**src/rtl/writeback_queue.sv**
```systemverilog
// Writeback stage: formats load data, then buffers {dest, value} results in a small FIFO.
// The register-file port drains the FIFO, and the head entry is exposed for forwarding.
module writeback_queue #(
    parameter int DATA_W = 32,
    parameter int DEPTH  = 2,
    parameter int CNT_W  = 16
) (
    input  logic              clock,
    input  logic              reset_n,
    input  logic              in_valid,
    output logic              in_ready,
    input  logic [1:0]        in_kind,
    input  logic [4:0]        in_dest,
    input  logic [DATA_W-1:0] in_result,
    input  logic [DATA_W-1:0] in_data,
    input  logic [1:0]        in_size,
    input  logic              in_signed,
    input  logic [1:0]        in_addr_lo,
    output logic              rf_we,
    output logic [4:0]        rf_dest,
    output logic [DATA_W-1:0] rf_value,
    input  logic              rf_ready,
    output logic              fwd_valid,
    output logic [4:0]        fwd_dest,
    output logic [DATA_W-1:0] fwd_value,
    output logic [CNT_W-1:0]  retire_count
);

    localparam int PTR_W = (DEPTH > 1) ? $clog2(DEPTH) : 1;
    localparam int OCC_W = PTR_W + 1;

    localparam logic [1:0] KIND_ALU   = 2'b01;
    localparam logic [1:0] KIND_LOAD  = 2'b10;
    localparam logic [1:0] KIND_STORE = 2'b11;

    logic [PTR_W-1:0]  wr_ptr_q, wr_ptr_d;
    logic [PTR_W-1:0]  rd_ptr_q, rd_ptr_d;
    logic [OCC_W-1:0]  occ_q, occ_d;
    logic [CNT_W-1:0]  retire_q, retire_d;
    logic [4:0]        fwd_dest_q, fwd_dest_d;
    logic [DATA_W-1:0] fwd_value_q, fwd_value_d;

    logic [4:0]        dest_all  [DEPTH];
    logic [DATA_W-1:0] value_all [DEPTH];

    logic [7:0]        lane8;
    logic [15:0]       lane16;
    logic [DATA_W-1:0] load_value;
    logic [DATA_W-1:0] enq_value;

    logic              head_valid;
    logic [4:0]        head_dest;
    logic [DATA_W-1:0] head_value;
    logic              full;
    logic              accept;
    logic              push;
    logic              store_acc;
    logic              pop;
    logic              commit;

    // Load lane selection and extension, done once at enqueue.
    always_comb begin
        lane8 = in_data[7:0];
        case (in_addr_lo)
            2'd0: lane8 = in_data[7:0];
            2'd1: lane8 = in_data[15:8];
            2'd2: lane8 = in_data[23:16];
            2'd3: lane8 = in_data[31:24];
            default: lane8 = in_data[7:0];
        endcase
        lane16 = in_addr_lo[1] ? in_data[31:16] : in_data[15:0];

        case (in_size)
            2'b00: begin
                load_value       = {DATA_W{in_signed & lane8[7]}};
                load_value[7:0]  = lane8;
            end
            2'b01: begin
                load_value       = {DATA_W{in_signed & lane16[15]}};
                load_value[15:0] = lane16;
            end
            default: begin
                load_value       = {DATA_W{in_signed & in_data[31]}};
                load_value[31:0] = in_data[31:0];
            end
        endcase

        enq_value = (in_kind == KIND_ALU) ? in_result : load_value;
    end

    // Handshake and FIFO control.
    always_comb begin
        head_valid = (occ_q != '0);
        head_dest  = dest_all[rd_ptr_q];
        head_value = value_all[rd_ptr_q];
        full       = (occ_q == OCC_W'(DEPTH));
        accept     = in_valid && !full;
        push       = accept && ((in_kind == KIND_ALU) || (in_kind == KIND_LOAD));
        store_acc  = accept && (in_kind == KIND_STORE);
        // A dest-0 head never reaches the register file; it simply drains.
        pop        = head_valid && ((head_dest == 5'd0) || rf_ready);
        commit     = head_valid && (head_dest != 5'd0) && rf_ready;
    end

    always_comb begin
        wr_ptr_d = push ? (wr_ptr_q + PTR_W'(1)) : wr_ptr_q;
        rd_ptr_d = pop  ? (rd_ptr_q + PTR_W'(1)) : rd_ptr_q;
        occ_d    = occ_q;
        case ({push, pop})
            2'b10:   occ_d = occ_q + OCC_W'(1);
            2'b01:   occ_d = occ_q - OCC_W'(1);
            default: occ_d = occ_q;
        endcase
        retire_d = retire_q + CNT_W'(commit) + CNT_W'(store_acc);
    end

    // Forwarding registers remember the last valid head so they hold when the head drops.
    always_comb begin
        fwd_dest_d  = fwd_dest_q;
        fwd_value_d = fwd_value_q;
        if (head_valid && (head_dest != 5'd0)) begin
            fwd_dest_d  = head_dest;
            fwd_value_d = head_value;
        end
    end

    always_ff @(posedge clock or negedge reset_n) begin
        if (!reset_n) begin
            wr_ptr_q    <= '0;
            rd_ptr_q    <= '0;
            occ_q       <= '0;
            retire_q    <= '0;
            fwd_dest_q  <= '0;
            fwd_value_q <= '0;
        end else begin
            wr_ptr_q    <= wr_ptr_d;
            rd_ptr_q    <= rd_ptr_d;
            occ_q       <= occ_d;
            retire_q    <= retire_d;
            fwd_dest_q  <= fwd_dest_d;
            fwd_value_q <= fwd_value_d;
        end
    end

    // FIFO storage: one register pair per entry, written only at the write pointer.
    for (genvar gi = 0; gi < DEPTH; gi++) begin : g_entry
        logic [4:0]        ent_dest_q, ent_dest_d;
        logic [DATA_W-1:0] ent_value_q, ent_value_d;

        always_comb begin
            ent_dest_d  = ent_dest_q;
            ent_value_d = ent_value_q;
            if (push && (wr_ptr_q == PTR_W'(gi))) begin
                ent_dest_d  = in_dest;
                ent_value_d = enq_value;
            end
        end

        always_ff @(posedge clock or negedge reset_n) begin
            if (!reset_n) begin
                ent_dest_q  <= '0;
                ent_value_q <= '0;
            end else begin
                ent_dest_q  <= ent_dest_d;
                ent_value_q <= ent_value_d;
            end
        end

        assign dest_all[gi]  = ent_dest_q;
        assign value_all[gi] = ent_value_q;
    end

    assign in_ready     = !full;
    assign rf_we        = head_valid && (head_dest != 5'd0);
    assign rf_dest      = head_valid ? head_dest  : '0;
    assign rf_value     = head_valid ? head_value : '0;
    assign fwd_valid    = head_valid && (head_dest != 5'd0);
    assign fwd_dest     = fwd_valid ? head_dest  : fwd_dest_q;
    assign fwd_value    = fwd_valid ? head_value : fwd_value_q;
    assign retire_count = retire_q;

endmodule

```
**config.mk**
```make
export PLATFORM = ihp-sg13g2
export DESIGN_NAME = writeback_queue
export DESIGN_NICKNAME = d
export VERILOG_FILES = /design/src/rtl/writeback_queue.sv
export SDC_FILE = /design/constraint.sdc
export NUM_CORES = 1
export LEC_CHECK = 0
export BUFFER_PORTS_ARGS = -buffer_cell sg13g2_buf_2
export CORE_MARGIN = 25
export CORE_UTILIZATION = 50
export DETAILED_ROUTE_END_ITERATION = 10
export PLACE_DENSITY = 0.76
export SLEW_MARGIN = 25
export SYNTH_ARGS = -nofsm -noshare
export SYNTH_HDL_FRONTEND = slang
export SYNTH_SLANG_ARGS = --single-unit
```
**constraint.sdc**
```tcl
create_clock -name clock -period 1.7 [get_ports clock]
set_input_delay 0.085 -clock clock [delete_from_list [all_inputs] [get_ports clock]]
set_output_delay 0.085 -clock clock [all_outputs]
set_load 0.005 [all_outputs]
```
==> results.json, run 1 <==
{
  "fmaxAchievable_mhz": 626.1,
  "clock-sinks": 131,
  "gp_congestion": 0.5935,
  "syn_area_sq_mm": 0.01266,
  "wirelength_mm": 29.46,
  "ys_types": 35,
  "r2r_start": "occ_q[0]$_DFFE_PN0P_",
  "rows": 41,
  "first_global_vias": 5877,
  "drt_iter0_drc": 250,
  "nets": 964,
  "synth_top_area_share_pct": 50.70,
  "total_power_mw": 15.36,
  "fin_crit_sh_pct": 93.95,
  "core_sq_mm": 0.02455,
  "violations": "fanout limit",
  "setup-violations-final": 0,
  "wl_metal3_mm": 13.77,
  "die_area_sq_mm": 0.04373,
  "worstMarginPinSlew_ps": 317.4,
  "path_clk_slew_ps": 20,
  "yosysTopAreaCell": "dfrbpq_1",
  "path_class": "reg2out",
  "route.metal4.wl_um": 512,
  "clk-insertion-delay-late_ps": 370,
  "cellPowerDensity_mw_per_mm2": 975.6,
  "crit_path_end_kind": "primary output",
  "routed_via_density": 6.181,
  "leakage_nw": 682.5,
  "antennaDiodeCount": 0,
  "grt_pass1_wl_mm": 44.01,
  "min_from": "in_result[15]",
  "ant_nets": 0,
  "rsz0062_at_grt": "no",
  "io_pins": 173,
  "crit_required_ps": 1620,
  "area_growth_pct": 24.34,
  "critPathLaunchType": "register",
  "slew_viol_final": 0,
  "wl_metal2_mm": 15.18,
  "arrival_ps": 1510,
  "grt.overflow.total": 0,
  "hpwl_mm": 23.37,
  "status": "complete, but fails checks",
  "cts-root-buf": "buf_8",
  "drcViolationCount": 0,
  "cts_buffers": 49,
  "antenna_found_initial": 0,
  "fin_worst_skew_ps": 7.722,
  "period_needed_ps": 1597,
  "wl_per_cell_um": 33.29,
  "ys_ff_latch": 131,
  "grt_max_degree": 17,
  "vias": 5470,
  "die_w_um": 209.1,
  "startpoint": "rd_ptr_q$_DFFE_PN0P_",
  "io_buffers": 172,
  "dr.max_layer_used": "Metal4",
  "die_h_um": 209.1,
  "drive_above_1_share_pct": 28.14,
  "yosysWarningCount": 1,
  "crit_fanout": 8,
  "first_pass_iters": 4,
  "syn-num-nets": 702,
  "relSlewSlack_pct": 87.34,
  "peakVddDrop_mv": 23.39,
  "grt_use_total_pct": 8.799,
  "maxCapViolCount": 0,
  "postSynthAreaPerCell_sq_um": 20.35,
  "setup_tns_ps": 0,
  "synth.top_cells.by_area": "dfrbpq_1 (51%), mux2_1 (19%), o21ai_1 (3.3%)",
  "max-clock-path-buffers": 3,
  "hold_viol_final": 0,
  "drv_fanout": 1,
  "well_tap_count": 0,
  "htreeDepth": 5,
  "start_util_pct": 51.57,
  "cts_tree": "done",
  "hp-class": "in2reg",
  "seq_area_frac_synth_pct": 50.70,
  "netlist_instances": 622
}
[cell type report]
class	count	area (sq um)
timing repair buffer	258	2299
clock buffer	49	1504
inverter	27	159.7
fill	1170	8809
multi-input combinational	417	5343
sequential	131	6418
clock inverter	3	16.33
[where the power goes]
part | internal, mW | switching (mW)
sequential | 6.16 | 0.491
clock | 2.79 | 1.14
combinational | 2.66 | 2.11
[through the flow]
step / setup WS [ps] / util (%) / hold WS, ps / cell area [sq um] / std cells
global route: 22.35 / 64.12 / 7.157 / 15740 / 885
detailed placement: 221.1 / 57.27 / 273.1 / 14060 / 825
global placement: 312.3 / 57.27 / 272.8 / 14060 / 825
floorplan: 614.1 / - / 182.0 / 12660 / 622
finish: 102.8 / 64.12 / 9.856 / 15740 / 885
CTS: 4.969 / 63.99 / 1.266 / 15710 / 884
[sequential cells by signal, indices dropped and copies added, names as in the netlist]
register,count
fwd_dest_q,5
fwd_value_q,32
g_entry.ent_dest_q,10
g_entry.ent_value_q,64
occ_q,2
rd_ptr_q,1
retire_count,16
wr_ptr_q,1
[cells by family (layout without fill, tap and decap cells)]
kind of cell	after synthesis	count (layout)	synth area share (%)
DFF	131	131	50.70
buffers and inverters	74	337	7.109
AOI/OAI and AO/OA	102	102	8.710
xor gates and xnor gates	21	21	2.408
and+or+nand+nor	158	158	11.27
muxes	136	136	19.81
[placed cells by master, fill, tap and decap left out, types with 3 or more instances in the layout]
cell / count
inv_1: 29
nand4_1: 5
dfrbpq_1: 131
and2_1: 42
o21ai_1: 46
a21o_1: 13
nor2b_1: 11
nand2_1: 43
nor2_1: 20
and3_1: 3
mux2_1: 134
a21o_2: 3
a21oi_1: 8
xor2_1: 4
buf_4: 4
buf_2: 184
a221oi_1: 15
xnor2_1: 17
and4_1: 5
buf_16: 16
buf_1: 63
nand2b_1: 9
a22oi_1: 16
dlygate4sd3_1: 7
nor2_2: 3
or3_1: 8
buf_8: 33
[Yosys cell counts]
cell type	n
a21o_1	14
nand4_1	5
a21o_2	2
buf_4	6
a21oi_1	8
or2_1	2
mux2_1	134
or3_1	8
nand3_1	2
buf_1	13
and4_1	5
inv_8	1
o21ai_1	46
nand2b_1	9
and3_1	3
xnor2_1	17
nand2b_2	1
nor2_2	3
xor2_1	4
a21oi_2	1
a221oi_1	15
nor2b_1	11
a22oi_1	16
buf_8	16
mux4_1	2
inv_1	26
nor3_1	1
dfrbpq_1	131
nor2_1	20
nor4_2	1
and2_1	42
buf_16	2
buf_2	10
nand2_1	43
and3_2	2
[layer usage]
layer | GRT usage [%] | vias to the layer above
Metal1 | - | 2812
Metal2 | 21.24 | 2555
Metal3 | 14.58 | 103
Metal4 | 0.05899 | 0
Metal5 | 0 | -
[worst paths after layout]
kind / to / slack (ps) / cells after the start
worst max register to register: g_entry[1].ent_value_q[4]$_DFFE_PN0P_ / 220 / 6
min in group asynchronous: fwd_value_q[15]$_DFF_PN0_ / 360 / 2
worst min register to register: retire_count[15]$_DFF_PN0_ / 280 / 1
max in group asynchronous: fwd_value_q[3]$_DFF_PN0_ / 700 / 5
worst min-delay path: g_entry[1].ent_value_q[15]$_DFFE_PN0P_ / 10 / 3
worst max-delay path: fwd_value[3] / 100 / 7
[repair_timing]
| item | in CTS | in global routing |
|---|---|---|
| pin swaps | 0 | 1 |
| hold buffers | 7 | 0 |
| hold endpoints to repair | 13 | 0 |
| endpoints found under the setup margin | 40 | 29 |
| gates resized for setup | 8 | 5 |
| setup buffers | 0 | 1 |
[worst max-delay path, stage by stage, from the launching register on]
cell	delay [ps]
dfrbpq_1	220
nor2b_1	100
a21o_2	160
a21o_2	180
inv_8	50
buf_2	140
mux2_1	200
buf_2	100
No activity file was read; power rests on OpenSTA's default activity.
==> run 2, diff against run 1 <==
==> constraint.sdc (replaced) <==
create_clock -name clock -period 2 [get_ports clock]
set_input_delay 0.1 -clock clock [delete_from_list [all_inputs] [get_ports clock]]
set_output_delay 0.1 -clock clock [all_outputs]
set_load 0.005 [all_outputs]
==> run 2 against run 1 <==
The flow still finishes with violations (fanout limit). Critical path depth unchanged. Clock skew about the same. First-iteration DRC count increased by 6.8%. Highest routed layer is now Metal5. Clock power decreased by 15%. Wire length decreased by 1.9%. Sequential cell count unchanged. Clock-buffer cell count unchanged. Sequential power decreased by 15%. Combinational power decreased by 17%. Power decreased by 16%.
==> results.json, run 2 (same netlist as run 1, synthesis figures left out) <==
{
  "status": "complete, but fails checks",
  "violations": "fanout limit",
  "crit_family": "compound AO/OA/AOI/OAI gates",
  "postCtsSetupBuffers": 0,
  "p_seq_share_pct": 43.5,
  "rows": 41,
  "gp_congestion": 0.5816,
  "cp_num_buf_inv": 3,
  "clk-insertion-delay-late_ps": 370,
  "regToRegEndpoint": "g_entry[0].ent_value_q[29]$_DFFE_PN0P_",
  "swShare_pct": 24.25,
  "hold_viol_final": 0,
  "core_sq_mm": 0.02455,
  "first_pass_iters": 4,
  "worstMarginPinSlew_ps": 401.0,
  "relSlewSlack_pct": 84.01,
  "crit_required_ps": 1900,
  "setup-violations-final": 0,
  "die_area_sq_mm": 0.04373,
  "power.switching_mw": 3.143,
  "max-clock-path-buffers": 3,
  "cts_tree": "done",
  "slowest_delay_ps": 260,
  "period_needed_ps": 1816,
  "reg2reg_depth": 6,
  "path_clk_slew_ps": 20,
  "startpoint": "rd_ptr_q$_DFFE_PN0P_",
  "place_ws_ps": 432.0,
  "area_growth_pct": 23.74,
  "grt.overflow.total": 0,
  "combinationalPowerShare_pct": 30.6,
  "die_h_um": 209.1,
  "grt_max_degree": 17,
  "peakVddDrop_mv": 11.61,
  "grt_use_total_pct": 8.632,
  "drcViolationCount": 0,
  "path_class": "reg2out",
  "routed_via_density": 6.311,
  "fin_worst_skew_ps": 7.725,
  "crit_fanout": 8,
  "fmaxAchievable_mhz": 550.5,
  "drv_fanout": 1,
  "finish.instance_area_sq_mm": 0.01566,
  "r2r_setup_slack_ps": 440,
  "fin_crit_sh_pct": 90.82,
  "antennaDiodeCount": 0,
  "well_tap_count": 0,
  "place_area_sq_mm": 0.01403,
  "leakage_nw": 683.0,
  "drive_above_1_share_pct": 27.22,
  "clock-sinks": 131,
  "nFillCells": 1191,
  "nets": 957,
  "crit_path_end_kind": "primary output",
  "instances_no_fill": 878,
  "final_cell_mix": "buf_2 (178), mux2_1 (134), dfrbpq_1 (131)",
  "slew_viol_final": 0,
  "htreeDepth": 5,
  "cellPowerDensity_mw_per_mm2": 827.6,
  "min_to": "g_entry[1].ent_value_q[13]$_DFFE_PN0P_",
  "drt_iter0_drc": 267,
  "clkPwrFrac_pct": 25.9,
  "final_common_cell": "buf_2",
  "die_w_um": 209.1,
  "io_buffers": 172,
  "largest-register": "g_entry.ent_value_q",
  "min_from": "in_result[13]",
  "cpMaxStageDelayCell": "dfrbpq_1",
  "cts_buffers": 49,
  "ant_nets": 0,
  "first_global_vias": 5914,
  "io_pins": 173,
  "wirelength_mm": 28.89,
  "critPathLaunchType": "register",
  "dp.cells": 819,
  "hp-class": "in2reg",
  "hpwl_mm": 23.08,
  "holdPathStages": 4,
  "ctsHoldBuffers": 7,
  "crit_chain": "nor3_1 -> a21o_2 -> a21o_1 -> inv_8 -> buf_1 -> mux2_1 -> buf_2",
  "rsz0062_at_grt": "no",
  "intPower_mw": 9.819,
  "r2r_start": "occ_q[0]$_DFFE_PN0P_",
  "largest_reg_flops": 64,
  "worst_slack_ps": 183.6,
  "arrival_ps": 1720,
  "cts-root-buf": "buf_8",
  "maxCapViolCount": 0,
  "setup_tns_ps": 0,
  "wl_per_cell_um": 32.91,
  "antenna_found_initial": 0,
  "start_util_pct": 51.57,
  "vias": 5541,
  "grt_pass1_wl_mm": 43.21,
  "ctsResizeCount": 0
}
==> run 2: stage by stage <==
step / utilization, % / total power, mW / hold WS [ps]
after floorplan: - / 8.123 / 197.0
after global placement: 57.15 / 9.543 / 271.1
after detailed placement: 57.15 / 9.682 / 275.5
after CTS: 63.81 / 13.08 / 8.760
after global routing: 63.81 / 13.60 / 40.07
final: 63.81 / 12.96 / 24.72
==> run 2: worst min-delay path, delay by kind of cell <==
family / cells / cell delay [ps]
and+or+nand+nor: 1 / 60
AOI/OAI and AO/OA: 2 / 130
buffers and inverters: 1 / 60
==> run 2: how the worst max path moves through the flow <==
stage	to	slack, ps	cells past startpoint
finish	fwd_value[19]	180	7
global route	fwd_value[19]	7	7
CTS	fwd_value[19]	120	7
detailed placement	g_entry[0].ent_value_q[29]$_DFFE_PN0P_	430	6
global placement	g_entry[0].ent_value_q[29]$_DFFE_PN0P_	500	6
floorplan	retire_count[10]$_DFF_PN0_	910	8
==> run 2: layer usage <==
metal   track usage, %  vias to the layer above  routed length [um]
Metal5               0                        -                  15
Metal4          0.1082                        2                 563
Metal3           14.48                      133               13400
Metal2           20.56                     2613               14910
Metal1               -                     2793                   -
==> run 2: layout make-up <==
type | instances | area [sq um] | share of cell area (%)
clock buffers | 49 | 1504 | 9.603
clock inverters | 3 | 16.33 | 0.1043
inverters | 27 | 159.7 | 1.019
multi-input cells | 417 | 5342 | 34.10
flip-flops and latches | 131 | 6418 | 40.97
repair buffers | 251 | 2224 | 14.20
==> run 2: power groups by stage <==
stage | sequential (mW) | clock (mW) | combinational (mW)
2_1_floorplan | 5.51 | 0 | 2.61
3_3_place_gp | 5.62 | 0 | 3.92
3_5_place_dp | 5.67 | 0 | 4.02
4_1_cts | 5.65 | 3.37 | 4.06
5_1_grt | 5.73 | 3.51 | 4.37
6_report | 5.64 | 3.35 | 3.97
==> run 3, diff against run 2 <==
--- a/config.mk
+++ b/config.mk
@@ -5,11 +5,12 @@
 export SDC_FILE = /design/constraint.sdc
 export NUM_CORES = 1
 export LEC_CHECK = 0
+export ABC_AREA = 1
 export BUFFER_PORTS_ARGS = -buffer_cell sg13g2_buf_2
 export CORE_MARGIN = 25
 export CORE_UTILIZATION = 50
 export DETAILED_ROUTE_END_ITERATION = 10
-export PLACE_DENSITY = 0.76
+export PLACE_DENSITY = 0.77
 export SLEW_MARGIN = 25
 export SYNTH_ARGS = -nofsm -noshare
 export SYNTH_HDL_FRONTEND = slang
==> run 3 against run 2 <==
The flow finishes with violations (fanout limit, setup timing). Global-route usage increased by 0.62 points. Setup slack got worse by 200 ps. Non-clock buffer count rose by 48. First-iteration DRC count grew 31%. Clock power shrank 1%. Cell area down 0.82%. Power up 0.23%. Via count is 10% higher. Combinational power increased by 2%. Critical path depth grew 7. Wire length grew 0.30%. Critical endpoint is now retire_count[15]$_DFF_PN0_. Largest cell class unchanged. Highest routed layer unchanged.
==> results.json, run 3 <==
{
  "status": "complete, but fails checks",
  "violations": "fanout limit, setup timing",
  "max-clock-path-buffers": 3,
  "largest_reg_flops": 64,
  "wl_metal2_mm": 14.48,
  "synth.top_cells.by_area": "dfrbpq_1 (55%), o21ai_1 (8.6%), nor2_1 (7.1%)",
  "wl_per_cell_um": 27.49,
  "drt_iter0_drc": 349,
  "grt_most_used_layer": "Metal2",
  "drcViolationCount": 0,
  "synth_top_area_share_pct": 54.59,
  "arrival_ps": 2260,
  "grt_pass1_wl_mm": 43.50,
  "peakVddDrop_mv": 13.43,
  "synth_commonest_cells": "dfrbpq_1 (131), nor2_1 (115), o21ai_1 (112), nand2_1 (89), a21oi_1 (83)",
  "final_common_cell": "buf_2",
  "slowest_delay_ps": 220,
  "use_metal4_pct": 0,
  "grt.overflow.total": 0,
  "cts-root-buf": "buf_8",
  "crit_path_end_kind": "register",
  "synth_ff_type": "dfrbpq_1",
  "use_metal2_pct": 21.99,
  "cpMaxStageDelayCell": "dfrbpq_2",
  "core_sq_mm": 0.02308,
  "first_global_vias": 6349,
  "ys_ff_latch": 131,
  "clk-insertion-delay-late_ps": 370,
  "rows": 40,
  "postLayoutCoreUtil_pct": 67.31,
  "maxCapViolCount": 0,
  "setup_tns_ps": -23.94,
  "critPathMostFrequentCell": "nand3_1",
  "route.metal4.wl_um": 709,
  "hp-class": "in2reg",
  "netlist_instances": 755,
  "cts_buffers": 49,
  "leakage_nw": 592.9,
  "instances_no_fill": 1054,
  "min_to": "g_entry[0].ent_value_q[25]$_DFFE_PN0P_",
  "antennaDiodeCount": 0,
  "final_cell_mix": "buf_2 (180), dfrbpq_1 (129), nor2_1 (113)",
  "holdPathStages": 3,
  "reg2reg_depth": 14,
  "period_needed_ps": 2015,
  "largest-register": "g_entry.ent_value_q",
  "worst_slack_ps": -15.13,
  "nets": 1133,
  "regToRegEndpoint": "retire_count[15]$_DFF_PN0_",
  "path_clk_slew_ps": 20,
  "r2r_start": "rd_ptr_q$_DFFE_PN0P_",
  "grt_max_degree": 17,
  "hpwl_mm": 23.20,
  "grtUsagemetal3_pct": 15.64,
  "vias": 6113,
  "slew_viol_final": 0,
  "hold_viol_final": 0,
  "well_tap_count": 0,
  "wl_metal3_mm": 13.77,
  "first_pass_iters": 4,
  "dp.cells": 978,
  "setup-violations-final": 2,
  "fmaxAchievable_mhz": 496.2,
  "io_buffers": 172,
  "yosysTopAreaCell": "dfrbpq_1",
  "drive_above_1_share_pct": 23.72,
  "crit_chain": "o21ai_1 -> nor2_1 -> nor2b_2 -> nor2b_2 -> nand3_1 -> nand2_2 -> nand4_1 -> nor3_2 -> nand3_1 -> nor3_2 -> nand3_1 -> nor3_2 -> nand3_1 -> nand2_1",
  "fin_worst_skew_ps": 8.592,
  "ys_types": 26,
  "start_util_pct": 50.94,
  "crit_fanout": 7,
  "gp_congestion": 0.5772,
  "worstMarginPinSlew_ps": 322.3,
  "syn-num-nets": 835,
  "syn_area_sq_mm": 0.01176,
  "cellPowerDensity_mw_per_mm2": 836.3,
  "grt_use_total_pct": 9.248,
  "crit_required_ps": 2250,
  "drv_fanout": 1,
  "critPathLaunchType": "register",
  "rsz0062_at_grt": "yes",
  "routed_via_density": 5.800,
  "fin_crit_sh_pct": 100.8,
  "min_from": "in_result[25]",
  "die_h_um": 203.3,
  "r2r_setup_slack_ps": -20,
  "ant_nets": 0,
  "seq_area_frac_synth_pct": 54.59,
  "postSynthAreaPerCell_sq_um": 15.57,
  "synth.most_common_cell": "dfrbpq_1",
  "die_w_um": 203.3,
  "total_power_mw": 12.99,
  "area_growth_pct": 32.15,
  "antenna_found_initial": 0,
  "htreeDepth": 5,
  "io_pins": 173,
  "relSlewSlack_pct": 87.15,
  "die_area_sq_mm": 0.04134,
  "path_class": "reg2reg",
  "wirelength_mm": 28.98,
  "cts_tree": "done",
  "yosysWarningCount": 1,
  "clock-sinks": 131
}
run 3: changes by cell type after synthesis, sizes merged, moves of 15 or more:
cell and change:
a21oi +74, a221oi -15, and2 -42, mux2 -126
nand2 +47, nand2b +25, nand3 +34, nor2 +92
o21ai +66
run 3: critical path, delay by kind of cell, from the launching register on:
kind / cells / cell delay [ps]
simple gates: 13 / 1530
compound gates: 1 / 150
flops: 1 / 220
run 3: how the worst max path moves through the flow:
stage | endpoint | startpoint | cells past startpoint
detailed placement | retire_count[15]$_DFF_PN0_ | occ_q[0]$_DFFE_PN0P_ | 16
finish | retire_count[15]$_DFF_PN0_ | rd_ptr_q$_DFFE_PN0P_ | 14
CTS | retire_count[15]$_DFF_PN0_ | occ_q[0]$_DFFE_PN0P_ | 16
global placement | retire_count[15]$_DFF_PN0_ | occ_q[0]$_DFFE_PN0P_ | 15
global route | retire_count[15]$_DFF_PN0_ | rd_ptr_q$_DFFE_PN0P_ | 14
floorplan | retire_count[15]$_DFF_PN0_ | rd_ptr_q$_DFFE_PN0P_ | 18
run 3: timing repair:
item,4_1_cts,5_1_grt
endpoints found under the setup margin,20,37
setup buffers,1,10
hold endpoints to repair,23,0
hold buffers,13,0
pin swaps,1,14
gates resized for setup,1,15
run 3: power by group:
part / switching, mW / internal (mW)
combinational: 2.26 / 1.80
sequential: 0.382 / 5.25
clock: 0.931 / 2.37
run 3: layer usage:
| layer | vias to the layer above | part of all wire (%) |
|---|---|---|
| Metal5 | - | 0.041 |
| Metal4 | 3 | 2.4 |
| Metal3 | 123 | 48 |
| Metal2 | 2774 | 50 |
| Metal1 | 3213 | - |
run 3: logic make-up after synthesis:
logic type                synth area share [%]
xor gates and xnor gates                 1.852
muxes                                    1.235
and+or+nand+nor                          20.59
buffers and inverters                    5.402
AOI/OAI and AO/OA                        16.33
DFF                                      54.59
run 3: cell type report:
type | instances | area, sq um
sequential | 131 | 6421
clock inverter | 3 | 16.33
multi-input combinational | 532 | 4736
fill | 1120 | 7544
timing repair buffer | 299 | 2631
clock buffer | 49 | 1504
inverter | 40 | 226.8
run 3: metrics by stage:
step	hold slack [ps]	setup slack, ps	area (sq um)
floorplan	197.0	7.509	11760
global route	8.222	-173.6	15530
detailed placement	280.6	-54.30	13680
finish	9.213	-15.13	15530
CTS	2.280	-23.01	15420
global placement	280.1	111.3	13680
